--- src/rtl/pipe_pkg.sv ---
// Shared encodings and constants for the 8-bit pipeline writeback path.
package pipe_pkg;

  typedef enum logic [1:0] {
    SP_OP_NONE = 2'b00,
    SP_OP_PUSH = 2'b01,
    SP_OP_POP  = 2'b10,
    SP_OP_RSVD = 2'b11
  } sp_op_e;

  typedef enum logic [1:0] {
    WEN_NONE = 2'b00,
    WEN_GPR  = 2'b01,
    WEN_SP   = 2'b10,
    WEN_BOTH = 2'b11
  } wen_e;

  localparam logic [1:0] SP_ADDR  = 2'd3;
  localparam logic [7:0] SP_RESET = 8'h03;
  localparam int         CNT_W    = 16;

endpackage

--- src/rtl/sp_tracker.sv ---
// Shadow stack pointer: computes the post-PUSH/POP SP and commits it alongside the register file.
module sp_tracker #(
  parameter logic [1:0] SP_ADDR  = pipe_pkg::SP_ADDR,
  parameter logic [7:0] SP_RESET = pipe_pkg::SP_RESET
) (
  input  logic                 clk,
  input  logic                 reset,
  input  logic                 wb_valid,
  input  pipe_pkg::sp_op_e     sp_op,
  input  logic                 gpr_wr,
  input  logic [1:0]           gpr_dest,
  input  logic [7:0]           gpr_data,
  output logic                 sp_wr,
  output logic [7:0]           sp_next,
  output logic [7:0]           sp_shadow
);
  import pipe_pkg::*;

  logic [7:0] sp_calc;

  always_comb begin
    sp_wr   = 1'b0;
    sp_calc = sp_shadow;
    if (wb_valid && !reset) begin
      unique case (sp_op)
        SP_OP_PUSH: begin
          sp_wr   = 1'b1;
          sp_calc = sp_shadow - 8'd1;
        end
        SP_OP_POP: begin
          sp_wr   = 1'b1;
          sp_calc = sp_shadow + 8'd1;
        end
        default: ;
      endcase
    end
  end

  assign sp_next = reset ? SP_RESET : sp_calc;

  // A stack op beats an explicit R3 write in the same cycle, matching the register file.
  always_ff @(posedge clk) begin
    if (reset)
      sp_shadow <= SP_RESET;
    else if (sp_wr)
      sp_shadow <= sp_calc;
    else if (gpr_wr && gpr_dest == SP_ADDR)
      sp_shadow <= gpr_data;
  end

endmodule

--- src/rtl/regfile_wb_unit.sv ---
// Writeback stage: WB pipeline register, writeback mux, register-file write port and EX bypass.
module regfile_wb_unit #(
  parameter logic [1:0] SP_ADDR  = pipe_pkg::SP_ADDR,
  parameter logic [7:0] SP_RESET = pipe_pkg::SP_RESET,
  parameter int         CNT_W    = pipe_pkg::CNT_W
) (
  input  logic             clk,
  input  logic             reset,
  input  logic             mem_valid,
  input  logic             mem_flush,
  input  logic             mem_reg_wr,
  input  logic [1:0]       mem_dest,
  input  logic             mem_from_load,
  input  logic [7:0]       mem_alu_result,
  input  logic [7:0]       mem_load_data,
  input  logic [1:0]       mem_sp_op,
  output logic [1:0]       reg_file_wen,
  output logic [1:0]       dest_addr,
  output logic [7:0]       data_in1,
  output logic [7:0]       data_in2,
  output logic             fwd_valid,
  output logic [1:0]       fwd_addr,
  output logic [7:0]       fwd_data,
  output logic             fwd_sp_valid,
  output logic [7:0]       fwd_sp_data,
  output logic [7:0]       sp_shadow,
  output logic [CNT_W-1:0] retire_cnt
);
  import pipe_pkg::*;

  logic       wb_valid;
  logic       wb_reg_wr;
  logic [1:0] wb_dest;
  logic       wb_from_load;
  logic [7:0] wb_alu_result;
  logic [7:0] wb_load_data;
  sp_op_e     wb_sp_op;

  logic       gpr_wen;
  logic       sp_wen;

  always_ff @(posedge clk) begin
    if (reset) begin
      wb_valid      <= 1'b0;
      wb_reg_wr     <= 1'b0;
      wb_dest       <= '0;
      wb_from_load  <= 1'b0;
      wb_alu_result <= '0;
      wb_load_data  <= '0;
      wb_sp_op      <= SP_OP_NONE;
    end else begin
      wb_valid      <= mem_valid & ~mem_flush;
      wb_reg_wr     <= mem_reg_wr;
      wb_dest       <= mem_dest;
      wb_from_load  <= mem_from_load;
      wb_alu_result <= mem_alu_result;
      wb_load_data  <= mem_load_data;
      wb_sp_op      <= sp_op_e'(mem_sp_op);
    end
  end

  // Outputs are masked while reset is high so an instruction already in WB cannot write.
  assign gpr_wen   = wb_valid & wb_reg_wr & ~reset;
  assign dest_addr = reset ? 2'd0 : wb_dest;
  assign data_in1  = reset ? 8'd0 : (wb_from_load ? wb_load_data : wb_alu_result);

  sp_tracker #(
    .SP_ADDR  (SP_ADDR),
    .SP_RESET (SP_RESET)
  ) u_sp_tracker (
    .clk       (clk),
    .reset     (reset),
    .wb_valid  (wb_valid),
    .sp_op     (wb_sp_op),
    .gpr_wr    (gpr_wen),
    .gpr_dest  (wb_dest),
    .gpr_data  (data_in1),
    .sp_wr     (sp_wen),
    .sp_next   (data_in2),
    .sp_shadow (sp_shadow)
  );

  assign reg_file_wen = {sp_wen, gpr_wen};
  assign fwd_valid    = gpr_wen;
  assign fwd_addr     = dest_addr;
  assign fwd_data     = data_in1;
  assign fwd_sp_valid = sp_wen;
  assign fwd_sp_data  = data_in2;

  always_ff @(posedge clk) begin
    if (reset)
      retire_cnt <= '0;
    else if (wb_valid && retire_cnt != {CNT_W{1'b1}})
      retire_cnt <= retire_cnt + 1'b1;
  end

endmodule

--- config.mk ---
export PLATFORM = asap7
export DESIGN_NAME = regfile_wb_unit
export DESIGN_NICKNAME = d
export VERILOG_FILES = /design/src/rtl/pipe_pkg.sv /design/src/rtl/sp_tracker.sv /design/src/rtl/regfile_wb_unit.sv
export SDC_FILE = /design/constraint.sdc
export NUM_CORES = 1
export LEC_CHECK = 0
export BUFFER_PORTS_ARGS = -buffer_cell BUFx3_ASAP7_75t_R
export CAP_MARGIN = 20
export CORE_MARGIN = 1
export CORE_UTILIZATION = 40
export CORNER = TC
export DETAILED_ROUTE_END_ITERATION = 8
export GPL_TIMING_DRIVEN = 1
export PLACE_DENSITY_LB_ADDON = 0.15
export SYNTH_ARGS = -nofsm -noshare
export SYNTH_HDL_FRONTEND = slang
export SYNTH_SLANG_ARGS = --single-unit
export TNS_END_PERCENT = 50
--- constraint.sdc ---
# times in ps, capacitances in fF
create_clock -name clk -period 530 [get_ports clk]
set_clock_uncertainty 5 [all_clocks]
set_input_delay 26.5 -clock clk [delete_from_list [all_inputs] [get_ports clk]]
set_output_delay 26.5 -clock clk [all_outputs]
set_load 2 [all_outputs]
==> results.yml, run 1 <==
run_status:
  status: "completed"
critical_path:
  cp.required_ps: 499
  reg2reg_slack_ps: 159
  crit_type: "flop to primary output"
  reg2regPathDepth: 6
  crit_path_start_kind: "flop"
  worstPathMaxFanout: 15
  rr_startpoint: "wb_sp_op[1]"
  end_kind: "primary output"
  setup.worst_path.end: "data_in2[2]"
  critPathLaunch: "wb_sp_op[1]"
  cp.arrival_ps: 438
  worstReg2RegEnd: "u_sp_tracker.sp_shadow[7]"
grt:
  grt_pass1_vias: 2654
  grt_first_pass_wirelength_um: 1190
  grt_max_degree: 28
  grt_usage: 0.0676
  grt_overflow: 0
timing:
  setup-violations-final: 0
  drv_slew: 0
  fmax_mhz: 2130
  slew_headroom: 0.480
  hold_viol_final: 0
  fin_crit_ps: 470
  tns_ps: 0
  period_share: 0.886
  worst_slew_pin_slew_ps: 166
  hold_ws_ps: 6.32
  rsz0062_at_grt: "false"
synth:
  synth_seq_area_share: 0.373
  synth_seq_cells: 47
  async_flop_share: 0
  syn-cell-area_sq_um: 36.7
  synth_nets: 334
  synthDistinctLibCells: 26
  synth_warnings: 1
  ys.flop_type: "DFFHQNx1"
  synthCells: 307
  syn_avg_cell_area_sq_um: 0.120
cells_and_area:
  layout-drive-gt1-share: 0.519
  finish.instance_area_sq_um: 47.8
  antennaDiodeCount: 0
  syn_to_final_growth_pct: 30.2
  fin_util: 0.532
  fin_nets: 438
  nFillCells: 521
floorplan:
  top_level_ports: 90
  die_w_um: 11.6
  initial_utilization: 0.409
  core-area_sq_um: 89.8
  dieArea_sq_um: 134
  die_h_um: 11.6
  num_rows: 35
routing:
  vias_per_cell: 5.87
  via_count: 2831
  wl_um: 749
  drt_iter0_markers: 51
  wl_per_cell_um: 1.55
  ant_nets: 0
  drc: 0
  dr.pass1.iters: 3
clock_tree:
  cts_tree: "built"
  cts_resized: 0
  cts_setup_buffers: 0
  cts_buffer_depth: 2
  root_buffer: "BUFx2"
  clk_latency_ps: 57
  clk_pin_slew_ps: 45
  numCtsBuffers: 5
  htree_levels: 2
  cts.sinks: 47
power:
  power_uw: 193
  p_per_area_nw_per_um2: 4040
  p_leak_nw: 48.9
  vdd_drop_max_mv: 1.38
flow_run:
  drv_cap: 0
placed_design:
  dpl_cell_area_sq_um: 43.6
  io_buffers: 89
  gp_congestion: 0.572
  dpl.hpwl_um: 560
min_path:
  hold_path.class: "input port to flop"
  worstHoldStart: "reset"
[Yosys cell counts (6+ instances only)]
| cell | instances | share of area |
|---|---|---|
| AO21x1 | 14 | 0.033 |
| BUFx2 | 42 | 0.083 |
| OA21x2 | 8 | 0.022 |
| OR3x1 | 11 | 0.026 |
| AOI21x1 | 6 | 0.019 |
| OR4x1 | 6 | 0.017 |
| INVx1 | 42 | 0.050 |
| OA211x2 | 15 | 0.048 |
| XNOR2x2 | 11 | 0.048 |
| OR2x2 | 6 | 0.014 |
| DFFHQNx1 | 47 | 0.37 |
| NOR2x1 | 13 | 0.031 |
| AND2x2 | 26 | 0.062 |
| NAND2x1 | 22 | 0.052 |
| AND3x1 | 16 | 0.038 |
[what timing repair did]
item / CTS / global route
endpoints found under the setup margin: 0 / 0
hold buffers: 49 / 0
hold endpoints to repair: 29 / 0
[flip-flops by register name, indices dropped and copies added (netlist names)]
name / flops
wb_reg_wr: 1
wb_alu_result: 8
wb_valid: 1
wb_dest: 2
wb_from_load: 1
retire_cnt: 16
wb_load_data: 8
u_sp_tracker.sp_shadow: 8
wb_sp_op: 2
[power by group]
group          leakage (nW)  internal, mW  switching, mW
combinational          37.8        0.0199         0.0136
sequential             10.5         0.106        0.00285
clock                 0.674        0.0162         0.0346
total                  48.9         0.142         0.0510
[per-layer routing]
| layer | part of all wire | global-route usage | routed length (um) |
|---|---|---|---|
| M2 | 0.39 | 0.147 | 294 |
| M3 | 0.46 | 0.129 | 348 |
| M4 | 0.085 | 0.0285 | 64 |
| M5 | 0.055 | 0.0277 | 41 |
| M6 | 0 | 0 | 0 |
| M7 | 0 | 0 | 0 |
[placed cells by master, fill, tap and decap left out, types with 13 or more instances in the layout]
master | netlist | layout
AND2x2 | 26 | 26
AND3x1 | 16 | 16
DFFHQNx1 | 47 | 47
BUFx3 | 0 | 90
OA211x2 | 15 | 15
NAND2x1 | 22 | 22
NOR2x1 | 13 | 13
INVx1 | 42 | 42
BUFx2 | 42 | 55
AO21x1 | 14 | 14
[worst max-delay path, cell delays in order (launching register included)]
cell and delay, ps:
DFFHQNx1 78, XNOR2x2 36, OR3x1 64, INVx1 81
NAND2x1 43, XNOR2x2 42, NOR2x1 13, BUFx3 22
[cell type report]
cell class / instances / area (sq um) / share of cell area
clock inverters: 1 / 0.102 / 0.00214
well taps: 70 / 2.04 / 0.0427
repair buffers: 139 / 11.4 / 0.240
inverters: 42 / 1.84 / 0.0384
flip-flops and latches: 47 / 13.7 / 0.287
multi-input cells: 176 / 18.1 / 0.379
clock buffers: 7 / 0.554 / 0.0116
[how the worst min path moves through the flow]
stage	cells past startpoint	slack, ps	endpoint
3_5_place_dp	2	41	wb_valid
2_1_floorplan	1	24	wb_valid
6_report	3	6	u_sp_tracker.sp_shadow[3]
4_1_cts	4	5	wb_alu_result[7]
5_1_grt	4	3	wb_load_data[7]
3_3_place_gp	2	41	wb_valid
[stage by stage]
step | setup WS [ps] | std cells
5_1_grt | 40.1 | 482
3_3_place_gp | 135 | 425
6_report | 60.2 | 482
2_1_floorplan | 152 | 307
3_5_place_dp | 130 | 425
4_1_cts | 58.8 | 482
[logic make-up (layout without fill, tap and decap cells)]
logic type / count (synthesis) / in the layout / synth area share
AOI/OAI and AO/OA: 53 / 53 / 0.162
xor gates and xnor gates: 12 / 12 / 0.0528
adders and majority gates: 1 / 1 / 0.00556
buffers and inverters: 84 / 189 / 0.133
DFF: 47 / 47 / 0.373
and+or+nand+nor: 110 / 110 / 0.273
Power figures use the tool's default switching activity.
==> run 2: changes to the inputs <==
CORE_UTILIZATION = 45   (was 40)
SLEW_MARGIN = 20   (was default)
==> run 2 against run 1 <==
Against the previous run: cell area decreased by 0.55%; largest power group unchanged; sequential power barely moved; critical path type unchanged; utilization is 6.3 points higher.
==> results.yml, run 2 (same netlist as run 1, synthesis figures left out) <==
floorplan:
  die_w_um: 11.0
  core-area_sq_um: 79.9
  dieArea_sq_um: 122
  top_level_ports: 90
  num_rows: 33
  initial_utilization: 0.459
  die_h_um: 11.0
routing:
  dr.pass1.iters: 4
  wl_per_cell_um: 1.51
  ant_nets: 0
  via_count: 2820
  drc: 0
  drt_iter0_markers: 41
  vias_per_cell: 5.91
  wl_um: 721
run_status:
  status: "completed"
timing:
  worst_slew_pin_slew_ps: 189
  fmax_mhz: 2110
  drv_slew: 0
  tns_ps: 0
  rsz0062_at_grt: "false"
  period_share: 0.894
  hold_viol_final: 0
  fin_crit_ps: 474
  slew_headroom: 0.410
  setup-violations-final: 0
cells_and_area:
  layout-drive-gt1-share: 0.518
  nFillCells: 445
  regArea_sq_um: 13.7
  syn_to_final_growth_pct: 29.5
  largest_register: "retire_cnt"
  final_common_cell: "BUFx3"
  fin_nets: 438
  fin_util: 0.595
  layout_common_cells: "BUFx3, BUFx2, DFFHQNx1"
  multiInputGateArea_sq_um: 18.1
  largest_reg_flops: 16
  antennaDiodeCount: 0
grt:
  grt_usage: 0.0731
  grt_max_degree: 34
  grt_first_pass_wirelength_um: 1190
  grt_overflow: 0
  grt_pass1_vias: 2710
clock_tree:
  clk_pin_slew_ps: 43
  cts_resized: 0
  cts_buffer_depth: 2
  cts_tree: "built"
  root_buffer: "BUFx2"
  htree_levels: 2
  clk_latency_ps: 56
  cts_setup_buffers: 0
  numCtsBuffers: 5
  cts.sinks: 47
power:
  vdd_drop_max_mv: 1.03
  p_clk_frac: 0.241
  switching_share: 0.262
  seqPwrFrac: 0.581
  p_comb_frac: 0.179
  p_int_uw: 138
  switching_power_uw: 49.2
  p_leak_nw: 48.7
  p_per_area_nw_per_um2: 3950
min_path:
  worstHoldPathCells: 3
  worstHoldStart: "reset"
  hold-path-endpoint: "u_sp_tracker.sp_shadow[3]"
  hold_path.class: "input port to flop"
placed_design:
  gp_congestion: 0.561
  dpl.hpwl_um: 537
  io_buffers: 89
critical_path:
  reg2regPathDepth: 6
  crit_path_start_kind: "flop"
  worstReg2RegEnd: "u_sp_tracker.sp_shadow[7]"
  reg2reg_slack_ps: 154
  end_kind: "primary output"
  cp.required_ps: 499
  crit_type: "flop to primary output"
  cp.arrival_ps: 442
  worstPathMaxFanout: 15
  rr_startpoint: "wb_sp_op[1]"
flow_run:
  drv_cap: 0
## run 2: changes by cell type in the layout (fill, tap and decap cells not counted)
cell,previous run,this run
BUFx4f,1,0
INVx3,0,1
INVx5,1,0
## run 2: area by class of cell
| cell class | instances | area share |
|---|---|---|
| repair buffers | 139 | 0.241 |
| well taps | 66 | 0.0405 |
| clock buffers | 6 | 0.00921 |
| multi-input cells | 176 | 0.381 |
| clock inverters | 1 | 0.00153 |
| flip-flops and latches | 47 | 0.288 |
| inverters | 42 | 0.0387 |
## run 2: how the worst max path moves through the flow
stage,cells past startpoint,start,endpoint,slack (ps)
global placement,7,wb_sp_op[1],data_in2[2],137
global route,7,wb_sp_op[1],fwd_sp_data[2],42
CTS,7,wb_sp_op[1],fwd_sp_data[2],58
detailed placement,7,wb_sp_op[1],fwd_sp_data[2],128
floorplan,10,wb_sp_op[1],fwd_sp_data[6],152
finish,7,wb_sp_op[1],fwd_sp_data[2],56
## run 2: power groups by stage
stage / Sequential (mW) / Clock (mW) / Combinational [mW]
after floorplan: 0.113 / 0 / 0.0208
after global placement: 0.114 / 0 / 0.0275
after detailed placement: 0.114 / 0 / 0.0276
after CTS: 0.109 / 0.0458 / 0.0336
after global routing: 0.109 / 0.0484 / 0.0351
final: 0.109 / 0.0452 / 0.0335
## run 2: what timing repair did
| item | in CTS | in global routing |
|---|---|---|
| hold endpoints to repair | 29 | 0 |
| setup endpoints to repair | 0 | 0 |
| hold buffers | 49 | 0 |
## run 2: critical path: stages, from the launching register on
cell      delay [ps]
DFFHQNx1          78
XNOR2x2           36
OR3x1             64
INVx1             82
NAND2x1           44
XNOR2x2           42
NOR2x1            13
BUFx3             22
## run 2: routing by layer
layer  track usage  wire (um)  part of all wire
M2           0.160        279              0.39
M3           0.141        328              0.45
M4          0.0289         74              0.10
M5          0.0287         38             0.053
M6               0          0                 0
M7               0          0                 0
## run 2: through the flow
step,area (sq um),instances,total power [mW],setup slack [ps],hold WS [ps]
6_report,47.5,477,0.188,56.4,7.58
5_1_grt,47.5,477,0.193,42.5,5.70
4_1_cts,47.5,477,0.188,57.8,7.16
3_5_place_dp,43.4,421,0.141,128,40.1
3_3_place_gp,43.4,421,0.141,137,41.7
2_1_floorplan,36.7,307,0.133,152,24.1
==> run 3: changes to the inputs <==
CELL_PAD_IN_SITES_DETAIL_PLACEMENT = 1   (was default)
CELL_PAD_IN_SITES_GLOBAL_PLACEMENT = 2   (was default)
CORE_UTILIZATION = 34   (was 45)
RECOVER_POWER = 25   (was default)
==> run 3 against run 2 <==
Against the previous run: combinational power increased by 5%; worst setup slack got worse by 5.9 ps; largest cell class unchanged; highest routed layer unchanged; clock-buffer cell count decreased by 1.
==> results.yml, run 3 (same netlist as run 1, synthesis figures left out) <==
placed_design:
  gp_congestion: 0.512
  place_ws_ps: 124
  io_buffers: 89
  dp.cells: 432
  dpl.hpwl_um: 621
  dpl_cell_area_sq_um: 43.8
routing:
  dr.pass1.iters: 3
  wl_um: 874
  drc: 0
  via_count: 2920
  ant_nets: 0
  drt_iter0_markers: 67
  vias_per_cell: 5.85
  wl_per_cell_um: 1.75
cells_and_area:
  layout_common_cells: "BUFx3, BUFx2, DFFHQNx1"
  syn_to_final_growth_pct: 32.6
  layout-drive-gt1-share: 0.532
  final_cells: 499
  finish.instance_area_sq_um: 48.7
  fin_util: 0.460
  largest_register: "retire_cnt"
  nFillCells: 757
  final_common_cell: "BUFx3"
  largest_reg_flops: 16
  antennaDiodeCount: 0
  fin_nets: 449
critical_path:
  rr_startpoint: "wb_sp_op[1]"
  cp.arrival_ps: 448
  worstPathMaxFanout: 15
  cpMaxStageDelayCell: "INVx1"
  reg2reg_slack_ps: 154
  worstReg2RegEnd: "u_sp_tracker.sp_shadow[7]"
  cp_common_cell: "XNOR2x2"
  end_kind: "primary output"
  reg2regPathDepth: 6
  max_stage_delay_ps: 84
  cp_cell_sequence: "XNOR2x2, OR3x1, INVx1, NAND2x1, XNOR2x2, NOR2x1, BUFx3"
  crit_path_start_kind: "flop"
  crit_type: "flop to primary output"
  cp.required_ps: 499
floorplan:
  core-area_sq_um: 106
  initial_utilization: 0.347
  die_h_um: 12.4
  die_w_um: 12.4
  top_level_ports: 90
  dieArea_sq_um: 153
  num_rows: 38
clock_tree:
  clk_pin_slew_ps: 51
  cts_resized: 0
  htree_levels: 2
  clk_latency_ps: 61
  cts_tree: "built"
  root_buffer: "BUFx2"
  numCtsBuffers: 5
  holdBufCountCts: 49
  cts_setup_buffers: 0
  cts_buffer_depth: 2
  cts.sinks: 47
timing:
  slew_headroom: 0.558
  setup-violations-final: 0
  fin_ws_ps: 50.5
  drv_slew: 0
  period_share: 0.905
  hold_viol_final: 0
  worst_slew_pin_slew_ps: 141
  hold_ws_ps: 5.11
  rsz0062_at_grt: "false"
  tns_ps: 0
  fin_crit_ps: 479
  fmax_mhz: 2090
min_path:
  hold-path-endpoint: "wb_load_data[1]"
  hold_path.class: "input port to flop"
  worstHoldPathCells: 4
  worstHoldStart: "mem_load_data[1]"
power:
  vdd_drop_max_mv: 1.18
  p_per_area_nw_per_um2: 4030
  power_uw: 196
  p_leak_nw: 49.3
grt:
  grt_first_pass_wirelength_um: 1360
  grt_overflow: 0
  grt_pass1_vias: 2888
  grt_usage: 0.0693
  grt_max_degree: 23
flow_run:
  drv_cap: 0
run_status:
  status: "completed"
-- run 3: cell count changes in the layout (fill, tap and decap cells not counted), sizes merged --
cell	previous run	this run
BUF	145	155
INV	43	45
-- run 3: cell type report --
class                      instances  area (sq um)  share of cell area
tap                               76          2.22              0.0455
multi-input combinational        176          18.1               0.372
sequential                        47          13.7               0.282
timing repair buffer             150          12.2               0.250
inverter                          42          1.84              0.0377
clock inverter                     3         0.292             0.00599
clock buffer                       5         0.365             0.00749
-- run 3: critical path, delay by kind of cell (launching register included) --
kind | cells | cell delay, ps
flops | 1 | 80
simple gates | 3 | 121
buf+inv | 2 | 107
xor+xnor | 2 | 78
-- run 3: routing by layer --
metal  track usage  wire (um)  up-vias
M1               -          -     1204
M2           0.147        339     1528
M3           0.137        412      139
M4          0.0300         77       49
M5          0.0250         45        0
M6               0          0        0
M7               0          0        -
-- run 3: how the worst max path moves through the flow --
stage | start | end | slack [ps] | cells past startpoint
2_1_floorplan | wb_sp_op[1] | fwd_sp_data[6] | 152 | 10
3_3_place_gp | wb_sp_op[1] | data_in2[2] | 130 | 7
3_5_place_dp | wb_sp_op[1] | fwd_sp_data[2] | 124 | 7
4_1_cts | wb_sp_op[1] | fwd_sp_data[2] | 47 | 7
5_1_grt | wb_sp_op[1] | fwd_sp_data[2] | 25 | 7
6_report | wb_sp_op[1] | fwd_sp_data[2] | 51 | 7
-- run 3: power by group --
| group | internal [mW] | switching [mW] | total (mW) | leakage, nW |
|---|---|---|---|---|
| registers | 0.106 | 0.00286 | 0.109 | 10.5 |
| logic | 0.0208 | 0.0142 | 0.0351 | 38.1 |
| clock network | 0.0132 | 0.0388 | 0.0520 | 0.699 |
| total | 0.140 | 0.0559 | 0.196 | 49.3 |
